**config.mk**
```make
export PLATFORM = ihp-sg13g2
export DESIGN_NAME = grid_cell_painter
export DESIGN_NICKNAME = d
export VERILOG_FILES = /design/src/rtl/grid_cell_painter.sv
export SDC_FILE = /design/constraint.sdc
export NUM_CORES = 1
export LEC_CHECK = 0
export ABC_AREA = 1
export BUFFER_PORTS_ARGS = -buffer_cell sg13g2_buf_2
export CORE_UTILIZATION = 28
export DETAILED_ROUTE_END_ITERATION = 10
export GPL_TIMING_DRIVEN = 0
export PLACE_DENSITY = 0.52
export SYNTH_ARGS = -nofsm -noshare
export SYNTH_HDL_FRONTEND = slang
export SYNTH_SLANG_ARGS = --single-unit
```
**constraint.sdc**
```tcl
create_clock -name clk50 -period 2.5 [get_ports clk50]
set_input_delay 0.25 -clock clk50 [delete_from_list [all_inputs] [get_ports clk50]]
set_output_delay 0.25 -clock clk50 [all_outputs]
set_load 0.01 [all_outputs]
```
**src/rtl/grid_cell_painter.sv**
```systemverilog
// Rasterises one grid cell (fill, border or erase) per request, one pixel per clock,
// for the VGA adapter plotting port. Start/ready/done handshake, err on bad requests.
module grid_cell_painter #(
  parameter int COORD_W  = 4,
  parameter int CLR_W    = 3,
  parameter int HPOS_W   = 8,
  parameter int VPOS_W   = 7,
  parameter int CELL     = 6,
  parameter int PITCH    = 7,
  parameter int X_ORIGIN = 28,
  parameter int Y_ORIGIN = 8,
  parameter int GRID_W   = 16,
  parameter int GRID_H   = 16,
  parameter int BG_CLR   = 0
) (
  input  logic               clk50,
  input  logic               reset,
  input  logic               start,
  input  logic [COORD_W-1:0] cell_x,
  input  logic [COORD_W-1:0] cell_y,
  input  logic [CLR_W-1:0]   clr_in,
  input  logic [1:0]         mode,
  output logic               ready,
  output logic               plot,
  output logic [HPOS_W-1:0]  hpos,
  output logic [VPOS_W-1:0]  vpos,
  output logic [CLR_W-1:0]   clr_out,
  output logic               done,
  output logic               err
);

  localparam int CNT_W = (CELL > 1) ? $clog2(CELL) : 1;

  typedef enum logic [1:0] {IDLE, DRAW, DONE} state_e;
  typedef enum logic [1:0] {
    M_FILL   = 2'b00,
    M_BORDER = 2'b01,
    M_ERASE  = 2'b10,
    M_RSVD   = 2'b11
  } mode_e;

  state_e             state_q, state_d;
  logic [CNT_W-1:0]   ix_q, ix_d, iy_q, iy_d;
  logic [COORD_W-1:0] cx_q, cx_d, cy_q, cy_d;
  mode_e              mode_q, mode_d;
  logic [CLR_W-1:0]   clr_q, clr_d;

  logic               ready_d, plot_d, done_d, err_d;
  logic [HPOS_W-1:0]  hpos_d;
  logic [VPOS_W-1:0]  vpos_d;
  logic [CLR_W-1:0]   clr_out_d;

  logic req_ok, ix_last, iy_last, on_edge;

  always_comb begin
    req_ok  = (int'(cell_x) < GRID_W) && (int'(cell_y) < GRID_H) &&
              (mode_e'(mode) != M_RSVD);
    ix_last = (ix_q == CNT_W'(CELL - 1));
    iy_last = (iy_q == CNT_W'(CELL - 1));
    on_edge = (ix_q == '0) || ix_last || (iy_q == '0) || iy_last;

    state_d   = state_q;
    ix_d      = ix_q;
    iy_d      = iy_q;
    cx_d      = cx_q;
    cy_d      = cy_q;
    mode_d    = mode_q;
    clr_d     = clr_q;
    ready_d   = ready;
    plot_d    = 1'b0;
    hpos_d    = hpos;
    vpos_d    = vpos;
    clr_out_d = clr_out;
    done_d    = 1'b0;
    err_d     = 1'b0;

    case (state_q)
      IDLE: begin
        // ready is the registered flag, so the cycle right after done still refuses start
        ready_d = 1'b1;
        if (ready && start) begin
          if (req_ok) begin
            cx_d    = cell_x;
            cy_d    = cell_y;
            mode_d  = mode_e'(mode);
            clr_d   = (mode_e'(mode) == M_ERASE) ? CLR_W'(BG_CLR) : clr_in;
            ix_d    = '0;
            iy_d    = '0;
            state_d = DRAW;
            ready_d = 1'b0;
          end else begin
            err_d = 1'b1;
          end
        end
      end
      DRAW: begin
        plot_d    = (mode_q != M_BORDER) || on_edge;
        hpos_d    = HPOS_W'(X_ORIGIN) + HPOS_W'(cx_q) * HPOS_W'(PITCH) + HPOS_W'(ix_q);
        vpos_d    = VPOS_W'(Y_ORIGIN) + VPOS_W'(cy_q) * VPOS_W'(PITCH) + VPOS_W'(iy_q);
        clr_out_d = clr_q;
        if (ix_last) begin
          ix_d = '0;
          if (iy_last) state_d = DONE;
          else         iy_d    = iy_q + 1'b1;
        end else begin
          ix_d = ix_q + 1'b1;
        end
      end
      DONE: begin
        done_d  = 1'b1;
        state_d = IDLE;
      end
      default: state_d = IDLE;
    endcase
  end

  always_ff @(posedge clk50) begin
    if (reset) begin
      state_q <= IDLE;
      ix_q    <= '0;
      iy_q    <= '0;
      cx_q    <= '0;
      cy_q    <= '0;
      mode_q  <= M_FILL;
      clr_q   <= '0;
      ready   <= 1'b1;
      plot    <= 1'b0;
      hpos    <= '0;
      vpos    <= '0;
      clr_out <= '0;
      done    <= 1'b0;
      err     <= 1'b0;
    end else begin
      state_q <= state_d;
      ix_q    <= ix_d;
      iy_q    <= iy_d;
      cx_q    <= cx_d;
      cy_q    <= cy_d;
      mode_q  <= mode_d;
      clr_q   <= clr_d;
      ready   <= ready_d;
      plot    <= plot_d;
      hpos    <= hpos_d;
      vpos    <= vpos_d;
      clr_out <= clr_out_d;
      done    <= done_d;
      err     <= err_d;
    end
  end

endmodule

```
==> results of run 1 <==
-- layer usage --
metal | routed length, um | vias to the layer above
Metal2 | 4720 | 872
Metal3 | 3830 | 25
Metal1 | - | 1162
Metal4 | 175 | 0
Metal5 | 0 | -
-- flip-flops by register name, indices dropped and copies added (netlist names), 3 cells and up --
signal and count:
hpos 8, cx_q 4, vpos 7, clr_q 3, ix_q 3, iy_q 3, clr_out 3, cy_q 4
-- Yosys cell counts (all sizes together) --
| cell type | n | area, sq um |
|---|---|---|
| nor3 | 11 | 99.8 |
| xnor2 | 18 | 261 |
| nor2b | 4 | 43.5 |
| o21ai | 31 | 281 |
| buf | 10 | 88.9 |
| a21o | 1 | 12.7 |
| nand2 | 45 | 352 |
| nand4 | 1 | 10.9 |
| inv | 37 | 209 |
| nand2b | 6 | 54.4 |
| nand3b | 1 | 12.7 |
| dfrbpq | 43 | 2110 |
| xor2 | 3 | 43.5 |
| tiehi | 1 | 7.26 |
| a21oi | 43 | 396 |
| nand3 | 7 | 63.5 |
| nor2 | 30 | 225 |
| a22oi | 5 | 54.2 |
-- critical path, delay by kind of cell (launching register included) --
family                 cells  cell delay [ps]
AO/OA/AOI/OAI              2              180
buffers and inverters      3              450
AND/OR/NAND/NOR            3              530
flip-flops                 1              190
-- kinds of logic (layout without fill, tap and decap cells) --
| logic type | Yosys count | count (layout) | synth area share [%] |
|---|---|---|---|
| XOR/XNOR | 21 | 21 | 7.05 |
| other | 1 | 43 | 0.168 |
| AND/OR/NAND/NOR | 105 | 105 | 19.9 |
| buffers and inverters | 47 | 108 | 6.89 |
| AO/OA/AOI/OAI | 80 | 80 | 17.2 |
| flip-flops | 43 | 43 | 48.7 |
-- report_power, final --
part           internal [mW]  switching [mW]
clock                  0.138           0.165
combinational          0.213           0.317
sequential              1.12          0.0666
total                   1.47           0.549
-- cell type report --
type,count,area share [%]
flip-flops and latches,43,40.6
multi-input cells,206,36.8
repair buffers,47,7.86
tie cells,43,6.01
inverters,37,4.02
clock buffers,9,2.52
plain buffers,10,1.71
clock inverters,5,0.524
-- metrics by stage --
step / power [mW] / instance area [sq um] / instances / setup slack [ps]
2_1_floorplan: 1.53 / 4630 / 339 / 1290
3_3_place_gp: 1.71 / 4960 / 376 / 1090
3_5_place_dp: 1.73 / 5030 / 386 / 969
4_1_cts: 2.04 / 5190 / 400 / 1010
5_1_grt: 2.14 / 5190 / 400 / 853
6_report: 2.02 / 5190 / 400 / 1020
-- worst min-delay path by stage --
| stage | start | end | slack [ps] | cells after the start |
|---|---|---|---|---|
| after global routing | clr_in[1] | clr_q[1] | 170 | 3 |
| after detailed placement | state_q[0] | done | 260 | 1 |
| after floorplan | state_q[0] | done | 250 | 1 |
| after CTS | cell_x[2] | cx_q[2] | 190 | 3 |
| final | cell_x[2] | cx_q[2] | 200 | 3 |
| after global placement | state_q[0] | done | 260 | 1 |
==> summary.md, run 1 <==
| Metric | Value |
|---|---|
| Util after Layout | 34.7% |
| Status | complete, no violations |
| Worst-path clk slew | 40 ps |
| Initial antenna violation count | 0 |
| Worst Setup End Kind | register |
| DR vias/cell | 5.15 |
| Global Route Usage Sum | 4.86% |
| GR peak layer | Metal2 |
| Unrepaired setup endpoints after global routing | false |
| CTS tree | built |
| Crit Reg-Reg Endpoint | mode_q[1] |
| Fillers | 1007 |
| IO Port Bufs | 37 |
| R2R setup slack | ~1000 ps |
| Clock Skews | between 4 and 5 ps |
| First-pass GRT wire length | 13600 um |
| Multi-input gate area | around 0.0019 sq mm |
| CTS Buffer Depth | 2 |
| # DRC | 0 |
| Critical path startpoint category | register |
| Die width | approximately 160 um |
| DP HPWL | 7080 um |
| Syn_area_per_cell | 14.6 sq um |
| Worst skew pair latency | 240 ps |
| Crit path largest cell delay | 290 ps |
| Vias in the first global route | around 2100 |
| Crit path DAT | 1590 ps |
| Slew HR | around 87% |
| Yosys reg bits | between 40 and 50 |
| YS warnings | 1 |
| Post-Syn Area | 0.00432 sq mm |
| Num CTS Buffers | 9 |
| Wire length per cell | 21.8 um |
| Final Cycle Share | about 59% |
| DR vias | 2059 |
| Post-cts hold buffer count | 0 |
| DRT Pass-1 Iters | 4 |
| Maxcap violations | 0 |
| Crit path time final | 1480 ps |
| Setup TNS Final | 0 ps |
| Data required, critical path | ~2600 ps |
| Worst r2r src | state_q[0] |
| Initial Util | 28.9% |
| Critical Path, Cell by Cell | nor2_1 -> nand2_1 -> nor2_1 -> inv_1 -> buf_1 -> buf_1 -> o21ai_1 -> a21oi_1 |
| Routing usage on Metal2 | 12.2% |
| Crit Path Category | register to register |
| Power per Cell Area | 388 mW/mm^2 |
| Routing usage on Metal4 | 0% |
| Initial DRC count | a little over 70 |
| Post-cts sizing count | 0 |
| Reg area | 0.00211 sq mm |
| Clock sink total | 43 |
| Synthesized instance count | 297 |
| Final hold violations | 0 |
| Cell Rows | 32 |
| Routed WL | just under 9000 um |
| Root Buffer | buf_4 |
| Routing usage on Metal3 | 7.77% |
| P&R area growth vs syn | 20.2% |
| Min-delay worst type | input pin to register |
| Global route overflow | 0 |
| Worst Max-Slew Pin Slew | 333 ps |
| Setup Viol. Count Final | 0 |
| Post-DRT Antenna Nets | 0 |
| Tap cells | 0 |
| Path depth of the worst reg2reg path | 8 |
| Core ar. | 0.0150 sq mm |
| Share of cells above drive strength 1 | 15.3% |
| Max-fanout violation count | 0 |
| Routability cong. | 0.469 |
| Pin count of the biggest net entering global routing | 9 |
| Setup bufs post-CTS | 0 |
| Worst-path fanout max | 8 |
| Post-layout nets | 413 |
| Sequential-to-total area share from yosys stat | 48.7% |
| CP max stage cell | nor2_1 |
| Max frequency | between 600 and 700 MHz |
| H-tree levels | 3 |
| Netlist cell types | 25 |
| WHS | 197 ps |
| Slew Limit Fails | 0 |
| Crit. Startpoint | state_q[0] |
| Ant. Diodes | 0 |
| # IOs | 38 |
| VDD IR-drop max | around 0.0083 V |
| Die span in y | ~160 um |
| Die area | around 0.025 sq mm |
| Most frequent cells in the layout | 43 x dfrbpq_1, 43 x tiehi, 42 x a21oi_1 |
| Pleak | 626 nW |
| CP endpoint | mode_q[1] |
Note: power is estimated with default switching activity, not from simulation.
==> inputs of run 2 (changes only) <==
==> constraint.sdc (replaced) <==
create_clock -name clk50 -period 1.4 [get_ports clk50]
set_input_delay 0.14 -clock clk50 [delete_from_list [all_inputs] [get_ports clk50]]
set_output_delay 0.14 -clock clk50 [all_outputs]
set_load 0.01 [all_outputs]
==> run 2 against run 1 <==
Net effect: register-to-register slack got worse by 970 ps; global-route usage unchanged; sequential power increased by 79%; setup slack got worse by 970 ps; final cell count increased by 4.5%; via count increased by 4.2%; critical path type unchanged; largest cell class unchanged; highest routed layer unchanged.
==> summary.md, run 2 (synthesized netlist as in run 1, its figures left out) <==
| Metric | Value |
|---|---|
| Slew Limit Fails | 0 |
| Die width | 159 um |
| Status | complete, no violations |
| Critical path startpoint category | register |
| Power per Cell Area | 689 mW/mm^2 |
| First-pass GRT wire length | 13600 um |
| Die area | 0.0254 sq mm |
| CTS Buffer Depth | 2 |
| Pin count of the biggest net entering global routing | 9 |
| Crit path time final | 1350 ps |
| Hold Path Depth | 3 |
| Setup Viol. Count Final | 0 |
| Wire length per cell | 21.7 um |
| Commonest non-fill, non-tap cell in the layout | tiehi |
| Unrepaired setup endpoints after global routing | true |
| P&R area growth vs syn | 24.2% |
| Final hold violations | 0 |
| WHS | 80.9 ps |
| DR vias/cell | 5.13 |
| Initial Util | 28.9% |
| Largest regs | hpos: 8 flops, vpos: 7 flops |
| DR vias | 2145 |
| # DRC | 0 |
| Fillers | 1004 |
| Post-DRT Antenna Nets | 0 |
| Crit Path Category | register to register |
| Most frequent cells in the layout | 43 x tiehi, 39 x inv_1, 39 x a21oi_1 |
| Worst-path clk slew | about 50 ps |
| Path depth of the worst reg2reg path | 13 |
| Multi-input gate area | 0.00194 sq mm |
| Cell Rows | 32 |
| Routability cong. | 0.469 |
| Vias in the first global route | 2065 |
| Reg area | 0.00212 sq mm |
| DP HPWL | 7080 um |
| Max-fanout violation count | 0 |
| Global route overflow | 0 |
| VDD IR-drop max | ~0.01 V |
| Tap cells | 0 |
| Maxcap violations | 0 |
| Routed WL | 9070 um |
| Global Route Usage Sum | 4.86% |
| Slew HR | 90.3% |
| Final Cycle Share | 96.6% |
| Max FFs per register | 8 |
| Clock sink total | 43 |
| Core ar. | ~0.015 sq mm |
| Post-layout nets | 431 |
| Worst Max-Slew Pin Slew | 244 ps |
| IO Port Bufs | 37 |
| Worst Setup End Kind | register |
| Die span in y | 159 um |
| Initial DRC count | 84 |
| Most flops, register | hpos |
| Root Buffer | buf_4 |
| Ant. Diodes | 0 |
| Pleak | 615 nW |
| Util after Layout | 35.8% |
| Num CTS Buffers | 9 |
| Min-delay worst type | input pin to register |
| Max frequency | 739 MHz |
| Post-cts hold buffer count | 0 |
| Clock Skews | 4.46 ps |
| Initial antenna violation count | 0 |
| DRT Pass-1 Iters | 4 |
| Worst-path fanout max | 5 |
| Worst skew pair latency | roughly 240 ps |
| Data required, critical path | between 1500 and 2000 ps |
| H-tree levels | 3 |
| CTS tree | built |
| Share of cells above drive strength 1 | 18.2% |
| # IOs | 38 |
| Crit path DAT | 1460 ps |
## run 2: cell count changes in the layout (fill, tap and decap cells not counted), sizes merged
cell / change
buf: +18
## run 2: area by class of cell
class	count	share of cell area, %
Tie cell	43	5.81
Inverter	37	3.92
Timing Repair Buffer	65	10.1
Multi-Input combinational cell	206	36.2
Clock inverter	5	0.507
Buffer	10	1.66
Sequential cell	43	39.4
Clock buffer	9	2.43
## run 2: metal layers
metal | up-vias | global-route usage (%) | wire (um)
Metal1 | 1198 | - | -
Metal5 | - | 0 | 0
Metal4 | 0 | 0 | 341
Metal2 | 895 | 12.2 | 4840
Metal3 | 52 | 7.77 | 3890
## run 2: metrics by stage
step           instances  setup TNS, ps  cell area, sq um  setup slack, ps  power (mW)
5_1_grt              418          -80.6              5370            -55.1        3.93
6_report             418              0              5370             47.5        3.70
2_1_floorplan        339              0              4630              189        2.74
3_5_place_dp         386           -604              5030            -76.8        3.09
4_1_cts              400              0              5200             6.12        3.65
3_3_place_gp         376              0              4960             16.3        3.05
## run 2: worst max-delay path, stage by stage, from the launching register on
cell	delay (ps)
dfrbpq_2	230
nor2_2	40
nand2b_1	100
xnor2_1	120
buf_1	100
buf_1	60
buf_1	70
buf_1	70
buf_1	60
buf_1	60
buf_1	60
buf_1	70
xor2_1	100
a21oi_1	70
## run 2: final timing paths
kind	startpoint	to	slack, ps
worst max-delay path	cx_q[1]	hpos[1]	50
worst min-delay path	cell_x[2]	cx_q[2]	80
worst max register to register	cx_q[1]	hpos[1]	50
worst min register to register	state_q[0]	done	270
## run 2: repair_timing
| item | in CTS | in global routing |
|---|---|---|
| setup buffers | 0 | 18 |
| gates resized for setup | 2 | 13 |
| setup endpoints to repair | 10 | 15 |
| hold endpoints to repair | 0 | 0 |
| pin swaps | 0 | 6 |
| cloned | 0 | 0 |
## run 2: report_power, final
| group | internal [mW] | switching, mW |
|---|---|---|
| clock | 0.247 | 0.301 |
| combinational | 0.431 | 0.606 |
| sequential | 2.00 | 0.114 |
==> inputs of run 3 (changes only) <==
--- a/config.mk
+++ b/config.mk
@@ -9,7 +9,6 @@
 export BUFFER_PORTS_ARGS = -buffer_cell sg13g2_buf_2
 export CORE_UTILIZATION = 28
 export DETAILED_ROUTE_END_ITERATION = 10
-export GPL_TIMING_DRIVEN = 0
 export PLACE_DENSITY = 0.52
 export SYNTH_ARGS = -nofsm -noshare
 export SYNTH_HDL_FRONTEND = slang
==> run 3 against run 2 <==
Net effect: worst hold slack lost 25 ps; via count shrank 5.3%; utilization down 1.2 points; clock skew rose by 3.5 ps; count of clock-buffer cells in the layout unchanged; clock power down 2%; register-to-register slack gained 50 ps; routed wire length decreased by 12%; setup slack improved by 46 ps; sequential share of layout area up 1.3 points; final cell count is 4.3% lower; critical path depth fell by 1; largest power group unchanged.
==> summary.md, run 3 (synthesized netlist as in run 1, its figures left out) <==
| Metric | Value |
|---|---|
| Global route overflow | 0 |
| Core ar. | 0.0150 sq mm |
| Worst-path fanout max | 5 |
| P&R area growth vs syn | 20.1% |
| Share of cells above drive strength 1 | 16.5% |
| VDD IR-drop max | 0.00499 V |
| Path depth of the worst reg2reg path | 12 |
| Final Cycle Share | 93.3% |
| Critical Path, Cell by Cell | nand2_2 -> a21oi_1 -> xnor2_1 -> nand2_2 -> nand2_2 -> xnor2_1 -> nand2_2 -> nand2_2 -> nand3_1 -> nand2_1 -> nand2_2 -> a21oi_2 |
| Slew HR | between 90% and 100% |
| Clk pwr share | ~15% |
| Power Total | between 3 and 4 mW |
| Critical path's most frequent cell | nand2_2 |
| Ant. Diodes | 0 |
| Max-fanout violation count | 0 |
| Routed WL | around 8000 um |
| Worst Max-Slew Pin Slew | 211 ps |
| Initial antenna violation count | 0 |
| Critical path depth | 12 |
| Pleak | roughly 620 nW |
| Placed cell area | 0.00500 sq mm |
| Clock Skews | 7.97 ps |
| # IOs | 38 |
| CP max stage cell | dfrbpq_1 |
| DR vias/cell | 5.08 |
| Crit Reg-Reg Endpoint | hpos[6] |
| Flop pwr share | 59.0% |
| Combinational power share | 26.0% |
| DR vias | 2032 |
| Initial DRC count | 60 |
| Final hold violations | 0 |
| Largest regs | hpos: 8 flops, vpos: 7 flops |
| Vias in the first global route | 2132 |
| Status | complete, no violations |
| Clock sink total | 43 |
| IO Port Bufs | 37 |
| WHS | 56.4 ps |
| Wire length per cell | about 20 um |
| Die width | 159 um |
| Power per Cell Area | 690 mW/mm^2 |
| Root Buffer | buf_4 |
| Crit Path Category | register to register |
| DP HPWL | approximately 6500 um |
| H-tree levels | 3 |
| R2R setup slack | 90 ps |
| Setup Viol. Count Final | 0 |
| Post-layout nets | 413 |
| Crit path DAT | 1420 ps |
| Cell Rows | 32 |
| Global Route Usage Sum | 4.46% |
| Total buffers and inverters traversed by the critical path | 0 |
| Worst skew pair latency | 230 ps |
| Most frequent cells in the layout | 43 x tiehi, 42 x a21oi_1, 40 x inv_1 |
| # DRC | 0 |
| Data required, critical path | 1510 ps |
| Tap cells | 0 |
| Worst-path clk slew | 50 ps |
| Initial Util | 28.9% |
| CTS tree | built |
| Slew Limit Fails | 0 |
| Crit path largest cell delay | 240 ps |
| Commonest non-fill, non-tap cell in the layout | tiehi |
| Util after Layout | 34.6% |
| Design area | 0.00519 sq mm |
| Critical path startpoint category | register |
| CP endpoint | hpos[6] |
| Pre-CTS setup slack | 73.6 ps |
| Switching Power | between 0.9 and 1 mW |
| Max FFs per register | 8 |
| Max frequency | about 770 MHz |
| Routability cong. | 0.469 |
| DRT Pass-1 Iters | 4 |
| First-pass GRT wire length | 13000 um |
| Num CTS Buffers | 9 |
| Worst Setup End Kind | register |
| Delay-heaviest family, CP | simple AND/OR/NAND/NOR gates |
| CTS Buffer Depth | 2 |
| Crit path time final | 1310 ps |
| Most flops, register | hpos |
| Post-DRT Antenna Nets | 0 |
| Pin count of the biggest net entering global routing | 9 |
| Die span in y | 159 um |
| Min-delay worst type | input pin to register |
| Post-cts hold buffer count | 0 |
| Internal | 2.63 mW |
| Worst r2r src | cx_q[1] |
| Maxcap violations | 0 |
| Sw frac | 26.6% |
| Crit. Startpoint | cx_q[1] |
| Setup ws final | 93.9 ps |
| Die area | 0.0254 sq mm |
## run 3: power by group through the flow
stage	Clock (mW)	Sequential, mW	Combinational, mW
6_report	0.536	2.11	0.932
5_1_grt	0.617	2.13	1.06
4_1_cts	0.566	2.11	0.936
3_5_place_dp	0	2.13	0.930
3_3_place_gp	0	2.13	0.926
2_1_floorplan	0	2.14	0.602
## run 3: layout make-up
| class | count | area (sq um) |
|---|---|---|
| clock buffers | 9 | 131 |
| clock inverters | 5 | 27.2 |
| fillers | 1004 | 9790 |
| inverters | 37 | 209 |
| multi-input cells | 206 | 1910 |
| flip-flops and latches | 43 | 2110 |
| tie cells | 43 | 312 |
| repair buffers | 57 | 483 |
## run 3: layer usage
layer / vias up / GRT usage, % / wire, um
Metal1: 1160 / - / -
Metal2: 846 / 11.3 / 4620
Metal3: 26 / 6.93 / 3180
Metal4: 0 / 0.142 / 197
Metal5: - / 0 / 0
## run 3: worst min-delay path by stage
stage | start | to | depth (start not counted)
after CTS | reset | clr_q[1] | 2
after floorplan | cell_x[2] | cx_q[2] | 2
final | reset | clr_q[1] | 2
after detailed placement | state_q[0] | done | 1
after global placement | state_q[0] | done | 1
after global routing | reset | clr_q[1] | 2
## run 3: metrics by stage
step,setup TNS (ps),cells
4_1_cts,0,397
3_3_place_gp,0,383
6_report,0,400
5_1_grt,-6.98,400
3_5_place_dp,0,383
2_1_floorplan,0,339
## run 3: what timing repair did
item,in CTS,in global routing
setup endpoints to repair,0,4
gates resized for setup,0,5
setup buffers,0,3
hold endpoints to repair,0,0
## run 3: worst reg2reg max path, stage delays in order, from the launching register on
cell and delay [ps]:
dfrbpq_1 240, nand2_2 90, a21oi_1 100, xnor2_1 150
nand2_2 80, nand2_2 40, xnor2_1 110, nand2_2 80
nand2_2 40, nand3_1 100, nand2_1 70, nand2_2 50
a21oi_2 50
